`src/rtl/hazard_interlock_ctrl_pkg.sv`:
```
// SimpleRISC opcode map and operand-class helpers shared by the issue controller.
package simplerisc_pkg;

  localparam logic [4:0] OP_ADD  = 5'b00000;
  localparam logic [4:0] OP_SUB  = 5'b00001;
  localparam logic [4:0] OP_MUL  = 5'b00010;
  localparam logic [4:0] OP_DIV  = 5'b00011;
  localparam logic [4:0] OP_MOD  = 5'b00100;
  localparam logic [4:0] OP_CMP  = 5'b00101;
  localparam logic [4:0] OP_AND  = 5'b00110;
  localparam logic [4:0] OP_OR   = 5'b00111;
  localparam logic [4:0] OP_NOT  = 5'b01000;
  localparam logic [4:0] OP_MOV  = 5'b01001;
  localparam logic [4:0] OP_LSL  = 5'b01010;
  localparam logic [4:0] OP_LSR  = 5'b01011;
  localparam logic [4:0] OP_ASR  = 5'b01100;
  localparam logic [4:0] OP_NOP  = 5'b01101;
  localparam logic [4:0] OP_LD   = 5'b01110;
  localparam logic [4:0] OP_ST   = 5'b01111;
  localparam logic [4:0] OP_BEQ  = 5'b10000;
  localparam logic [4:0] OP_BGT  = 5'b10001;
  localparam logic [4:0] OP_B    = 5'b10010;
  localparam logic [4:0] OP_CALL = 5'b10011;
  localparam logic [4:0] OP_RET  = 5'b10100;

  localparam logic [3:0]  RA_REG    = 4'd15;
  localparam int unsigned NUM_CNT   = 17;
  // Scoreboard slot 16 tracks the flags register.
  localparam logic [4:0]  FLAGS_IDX = 5'd16;

  typedef enum logic {RUN, BR_WAIT} ic_state_e;

  function automatic logic writes_rd(input logic [4:0] op);
    return op inside {OP_ADD, OP_SUB, OP_MUL, OP_DIV, OP_MOD, OP_AND, OP_OR,
                      OP_NOT, OP_MOV, OP_LSL, OP_LSR, OP_ASR, OP_LD};
  endfunction

  function automatic logic reads_rs1(input logic [4:0] op);
    return (writes_rd(op) && !(op inside {OP_NOT, OP_MOV})) || op == OP_CMP || op == OP_ST;
  endfunction

  function automatic logic reads_rs2(input logic [4:0] op, input logic imm);
    return !imm && (reads_rs1(op) || op == OP_NOT || op == OP_MOV);
  endfunction

  function automatic logic reads_rd(input logic [4:0] op);
    return op == OP_ST;
  endfunction

  function automatic logic reads_flags(input logic [4:0] op);
    return op == OP_BEQ || op == OP_BGT;
  endfunction

  function automatic logic is_ctrl(input logic [4:0] op);
    return op inside {OP_B, OP_BEQ, OP_BGT, OP_CALL, OP_RET};
  endfunction

  function automatic logic is_ld(input logic [4:0] op);
    return op == OP_LD;
  endfunction

endpackage

```
`src/rtl/hazard_interlock_ctrl_reg_scoreboard.sv`:
```
// Per-register countdown scoreboard: one write port, three combinational read ports.
module reg_scoreboard
  import simplerisc_pkg::*;
#(
  parameter int unsigned CNT_W = 3
) (
  input  logic             clk,
  input  logic             rst_n,
  input  logic             set_en_i,
  input  logic [4:0]       set_addr_i,
  input  logic [CNT_W-1:0] set_val_i,
  input  logic [4:0]       rd_addr_a_i,
  input  logic [4:0]       rd_addr_b_i,
  input  logic [4:0]       rd_addr_c_i,
  output logic [CNT_W-1:0] rd_cnt_a_o,
  output logic [CNT_W-1:0] rd_cnt_b_o,
  output logic [CNT_W-1:0] rd_cnt_c_o
);

  logic [CNT_W-1:0] cnt_q [NUM_CNT];
  logic [CNT_W-1:0] cnt_d [NUM_CNT];

  // A same-cycle load takes precedence over the free-running decrement.
  always_comb begin
    for (int unsigned i = 0; i < NUM_CNT; i++) begin
      cnt_d[i] = cnt_q[i];
      if (cnt_q[i] != '0) cnt_d[i] = cnt_q[i] - CNT_W'(1);
      if (set_en_i && set_addr_i == 5'(i)) cnt_d[i] = set_val_i;
    end
  end

  always_comb begin
    rd_cnt_a_o = '0;
    rd_cnt_b_o = '0;
    rd_cnt_c_o = '0;
    for (int unsigned i = 0; i < NUM_CNT; i++) begin
      if (rd_addr_a_i == 5'(i)) rd_cnt_a_o = cnt_q[i];
      if (rd_addr_b_i == 5'(i)) rd_cnt_b_o = cnt_q[i];
      if (rd_addr_c_i == 5'(i)) rd_cnt_c_o = cnt_q[i];
    end
  end

  always_ff @(posedge clk or negedge rst_n) begin
    if (!rst_n) begin
      for (int unsigned i = 0; i < NUM_CNT; i++) cnt_q[i] <= '0;
    end else begin
      for (int unsigned i = 0; i < NUM_CNT; i++) cnt_q[i] <= cnt_d[i];
    end
  end

endmodule

```
`src/rtl/hazard_interlock_ctrl.sv`:
```
// Decode-to-execute issue controller: RAW interlock via scoreboard, wrong-path flush after branches.
module hazard_interlock_ctrl
  import simplerisc_pkg::*;
#(
  parameter int unsigned WB_DIST    = 3,
  parameter int unsigned LD_DIST    = 4,
  parameter int unsigned FLAG_DIST  = 2,
  parameter int unsigned BR_BUBBLES = 2
) (
  input  logic       clk,
  input  logic       rst,
  input  logic       id_valid,
  input  logic [4:0] id_opcode,
  input  logic       id_imm,
  input  logic [3:0] id_rs1,
  input  logic [3:0] id_rs2,
  input  logic [3:0] id_rd,
  output logic       issue,
  output logic       stall_if_id,
  output logic       bubble_id_ex,
  output logic       flush_if_id
);

  localparam int unsigned MAX_WL   = (WB_DIST > LD_DIST) ? WB_DIST : LD_DIST;
  localparam int unsigned MAX_DIST = (MAX_WL > FLAG_DIST) ? MAX_WL : FLAG_DIST;
  localparam int unsigned CNT_W    = $clog2(MAX_DIST + 1);
  localparam int unsigned BRC_W    = (BR_BUBBLES < 2) ? 1 : $clog2(BR_BUBBLES + 1);

  ic_state_e        state_q;
  logic [BRC_W-1:0] brc_q;

  logic [4:0]       addr_a, addr_b, addr_c, set_addr;
  logic             use_a, use_b, use_c, hazard, set_en;
  logic [CNT_W-1:0] cnt_a, cnt_b, cnt_c, set_val;

  // ret checks r15 and beq/bgt check flags through the RS1 read port.
  always_comb begin
    addr_a = {1'b0, id_rs1};
    use_a  = reads_rs1(id_opcode);
    if (id_opcode == OP_RET) begin
      addr_a = {1'b0, RA_REG};
      use_a  = 1'b1;
    end else if (reads_flags(id_opcode)) begin
      addr_a = FLAGS_IDX;
      use_a  = 1'b1;
    end
    addr_b = {1'b0, id_rs2};
    use_b  = reads_rs2(id_opcode, id_imm);
    addr_c = {1'b0, id_rd};
    use_c  = reads_rd(id_opcode);
  end

  assign hazard = id_valid && ((use_a && cnt_a != '0) ||
                               (use_b && cnt_b != '0) ||
                               (use_c && cnt_c != '0));

  always_comb begin
    issue        = 1'b0;
    stall_if_id  = 1'b0;
    bubble_id_ex = 1'b0;
    flush_if_id  = 1'b0;
    if (rst) begin
      if (state_q == BR_WAIT) begin
        flush_if_id  = 1'b1;
        bubble_id_ex = 1'b1;
      end else if (!id_valid) begin
        bubble_id_ex = 1'b1;
      end else if (hazard) begin
        stall_if_id  = 1'b1;
        bubble_id_ex = 1'b1;
      end else begin
        issue = 1'b1;
      end
    end
  end

  always_comb begin
    set_en   = issue && (writes_rd(id_opcode) || id_opcode == OP_CMP || id_opcode == OP_CALL);
    set_addr = {1'b0, id_rd};
    set_val  = CNT_W'(WB_DIST);
    if (id_opcode == OP_CMP) begin
      set_addr = FLAGS_IDX;
      set_val  = CNT_W'(FLAG_DIST);
    end else if (id_opcode == OP_CALL) begin
      set_addr = {1'b0, RA_REG};
    end else if (is_ld(id_opcode)) begin
      set_val  = CNT_W'(LD_DIST);
    end
  end

  reg_scoreboard #(.CNT_W(CNT_W)) u_sb (
    .clk        (clk),
    .rst_n      (rst),
    .set_en_i   (set_en),
    .set_addr_i (set_addr),
    .set_val_i  (set_val),
    .rd_addr_a_i(addr_a),
    .rd_addr_b_i(addr_b),
    .rd_addr_c_i(addr_c),
    .rd_cnt_a_o (cnt_a),
    .rd_cnt_b_o (cnt_b),
    .rd_cnt_c_o (cnt_c)
  );

  always_ff @(posedge clk or negedge rst) begin
    if (!rst) begin
      state_q <= RUN;
      brc_q   <= '0;
    end else begin
      case (state_q)
        RUN: begin
          if (issue && is_ctrl(id_opcode) && BR_BUBBLES != 0) begin
            state_q <= BR_WAIT;
            brc_q   <= BRC_W'(BR_BUBBLES);
          end
        end
        BR_WAIT: begin
          brc_q <= brc_q - BRC_W'(1);
          if (brc_q <= BRC_W'(1)) state_q <= RUN;
        end
        default: state_q <= RUN;
      endcase
    end
  end

endmodule

```
`config.mk`:
```
export PLATFORM = ihp-sg13g2
export DESIGN_NAME = hazard_interlock_ctrl
export DESIGN_NICKNAME = d
export VERILOG_FILES = /design/src/rtl/hazard_interlock_ctrl_pkg.sv /design/src/rtl/hazard_interlock_ctrl_reg_scoreboard.sv /design/src/rtl/hazard_interlock_ctrl.sv
export SDC_FILE = /design/constraint.sdc
export NUM_CORES = 1
export LEC_CHECK = 0
export BUFFER_PORTS_ARGS = -buffer_cell sg13g2_buf_2
export CORE_MARGIN = 20
export CORE_UTILIZATION = 60
export CTS_BUF_LIST = sg13g2_buf_8
export CTS_CLUSTER_DIAMETER = 50
export DETAILED_ROUTE_END_ITERATION = 10
export PLACE_DENSITY_LB_ADDON = 0.3
export SLEW_MARGIN = 40
export SYNTH_ARGS = -nofsm -noshare
export SYNTH_HDL_FRONTEND = slang
export SYNTH_HIERARCHICAL = 1
export SYNTH_SLANG_ARGS = --single-unit
```
`constraint.sdc`:
```
create_clock -name clk -period 3.95 [get_ports clk]
set_clock_uncertainty 0.15 [all_clocks]
set_input_delay 0.1975 -clock clk [delete_from_list [all_inputs] [get_ports clk]]
set_output_delay 0.1975 -clock clk [all_outputs]
set_load 0.03 [all_outputs]
```
==> impl_metrics.yaml <==
status:
  run_status: "completed"
synthesis:
  ys_ff_latch: 54
  synth.most_common_cell: "nor2_1"
  ys_seq_area_share_pct: 30.9
  yosys-top-cells-count: "nor2_1, o21ai_1, dfrbpq_1"
  yosys_warnings: 4
  synth_top_area_share_pct: 30.9
  synth_flop_cell: "dfrbpq_1"
  avgSynthCellArea_um2: 13.7
  syn_inst: 626
  yosysUniqueCellTypes: 40
  syn_area_mm2: 0.00857
  synth_area_leaders: "dfrbpq_1, mux2_1, o21ai_1"
  synth.largest_area_cell: "dfrbpq_1"
pwr:
  combPwrFrac_pct: 11.6
  seqPwrFrac_pct: 63.0
  p_leak_nw: 340
  p_switching_w: 0.000235
  p_int_w: 0.000988
  p_clk_share_pct: 25.4
  swShare_pct: 19.2
  p_per_area_mw_per_mm2: 142
  total_power_w: 0.00122
  peakVddDrop_uv: 3450
global_routing:
  grt_first_pass_wirelength_um: 29500
  overflow: 0
  grt_max_degree: 10
  grt-busiest-layer: "Metal2"
  use_metal2_pct: 24.5
  grt_pass1_vias: 4368
  use_metal4_pct: 0.142
  metal3_usage_pct: 16.2
  track_usage_pct: 9.98
  antenna_found_initial: 0
placement:
  place.gp.congestion: 0.522
  port_buffers: 24
  place_area_mm2: 0.00838
  hpwl_um: 14700
critical_path:
  path_class: "primary input to register"
  crit_top_cell: "nor3_1"
  reg2reg_slack_ns: 1.21
  cp_cell_sequence: "buf_2 -> nand2b_1 -> nor3_1 -> nor2_1 -> nor2_1 -> buf_1 -> nor2b_2 -> a22oi_1 -> o21ai_1 -> and2_1 -> or4_1 -> nor3_1 -> a21oi_2 -> a221oi_1 -> and4_1 -> nand2b_2 -> or3_1 -> nor3_2 -> nor3_1 -> a21o_1"
  required_ns: 3.86
  cp_max_fo: 8
  crit_path_end_kind: "register"
  worstPathArrival_ns: 3.27
  cpPeakStageDelay_ns: 0.32
  crit_slowest_cell: "nor2_1"
  worstSetupStartpointType: "primary input"
clocking:
  insertion_delay_ns: 0.18
  clk_path_buf_depth: 2
  path_clk_slew_ns: 0.03
  cts_hold_buffers: 0
  cts_setup_buffers: 0
  root_buffer: "buf_8"
  cts_inserted_buffers: 9
  cts.sinks: 54
  cts_tree: "done"
  ctsResizeCount: 0
  cts.htree.levels: 3
detailed_routing:
  wl_metal4_um: 1460
  metal3_wirelength_um: 8540
  ant_nets: 0
  wirelength_um: 19100
  wire_per_inst_um: 30.0
  via_per_inst: 7.37
  first_pass_iters: 4
  via_count: 4694
  drt_iter0_drc: 341
  drc: 0
  drt-metal2-wl_um: 9050
run:
  max_cap_violations: 0
floorplanning:
  io_pins: 25
  design.die.area_mm2: 0.0254
  core_area_mm2: 0.0135
  fp.dieH_um: 159
  tapCellCount: 0
  start_util_pct: 63.5
  dieWidth_um: 159
  rows: 30
finish:
  fin_nets: 658
  fin_area_mm2: 0.00860
  diodes: 0
  area_growth_pct: 0.402
  final_layout_size_suffix_gt1_share_pct: 7.85
timing:
  fmax_ghz: 0.298
  min_period_ns: 3.36
  min_period_over_period_pct: 85.0
  drv_fanout: 0
  report.final.setup_viol: 0
  rsz0062_at_grt: "no"
  worstMarginPinSlew_ns: 0.454
  hold_viol: 0
  slew_violations: 0
  max_slew_margin_pct: 81.9
  setup_tns_ns: 0
min_path:
  min_path_type: "register to register"
## worst max-delay path: cells and delay by family
kind	cells	cell delay, ns
AND/OR/NAND/NOR	13	2.13
AO/OA/AOI/OAI	5	0.59
buffers and inverters	2	0.34
## registers in the layout, indices dropped and copies added (netlist names)
name and cells:
state_q 1, brc_q 2, u_sb/cnt_q 51
## power groups by stage
stage,logic (W),clock network (W),registers (W)
floorplan,0.000112,0,0.000772
global placement,0.000135,0,0.000777
detailed placement,0.000138,0,0.000778
CTS,0.000139,0.000313,0.000770
global route,0.000153,0.000332,0.000771
finish,0.000142,0.000311,0.000770
## cells in the final DEF (no fill, tap or decap), types with 3 or more instances in the layout
| cell | netlist | layout |
|---|---|---|
| dfrbpq_1 | 54 | 54 |
| a22oi_1 | 18 | 18 |
| buf_2 | 18 | 24 |
| nand4_1 | 8 | 8 |
| and2_1 | 17 | 17 |
| a21oi_1 | 40 | 40 |
| inv_1 | 38 | 40 |
| nor2b_1 | 24 | 24 |
| nor3_1 | 41 | 41 |
| mux2_1 | 52 | 52 |
| nor3_2 | 5 | 5 |
| and3_1 | 3 | 3 |
| nor2b_2 | 5 | 5 |
| nand2_1 | 47 | 47 |
| o21ai_1 | 55 | 55 |
| nand2b_1 | 7 | 7 |
| buf_8 | 5 | 9 |
| a221oi_1 | 15 | 15 |
| nor2_1 | 66 | 66 |
| a21o_1 | 11 | 11 |
| or3_1 | 3 | 3 |
| buf_1 | 29 | 39 |
| nor4_1 | 7 | 7 |
| nand3_1 | 24 | 24 |
| mux4_1 | 6 | 6 |
| nand3b_1 | 3 | 3 |
## path summary, 6_finish.rpt
kind / start / depth (start not counted) / end
max: id_opcode[3] / 20 / u_sb/cnt_q[9]
min: brc_q[0] / 2 / brc_q[0]
max reg2reg: u_sb/cnt_q[31] / 14 / u_sb/cnt_q[9]
min reg2reg: brc_q[0] / 2 / brc_q[0]
max in group asynchronous: rst / 4 / u_sb/cnt_q[9]
min in group asynchronous: rst / 2 / u_sb/cnt_q[30]
## metal layers
layer   up-vias  part of all wire, %
Metal4        8                  7.6
Metal1     2237                    -
Metal5        -                 0.23
Metal3      252                   45
Metal2     2197                   47
## through the flow
step	hold slack (ns)	utilization (%)	instances	worst slack (ns)
after floorplan	0.125	-	627	1.12
after global placement	0.140	62.1	626	0.577
after detailed placement	0.147	62.1	626	0.481
after CTS	0.159	63.7	637	0.656
after global routing	0.178	63.7	637	0.352
final	0.157	63.7	637	0.591
## layout make-up
class	count	area, µm²
tie	2	14.5
inverter	39	214
fill	734	4900
clock inverter	2	10.9
timing repair buffer	63	501
clock buffer	9	212
sequential	54	2650
multi-input combinational	468	5000
## cell families (layout without fill, tap and decap cells)
kind of cell / after synthesis / count (layout) / synth area share [%]
simple gates: 268 / 268 / 27.6
compound gates: 140 / 140 / 16.7
mux: 59 / 59 / 13.9
xor+xnor: 1 / 1 / 0.169
buf+inv: 103 / 113 / 10.6
other cells: 1 / 2 / 0.0847
flops: 54 / 54 / 30.9
(Power assumes the default switching activity.)
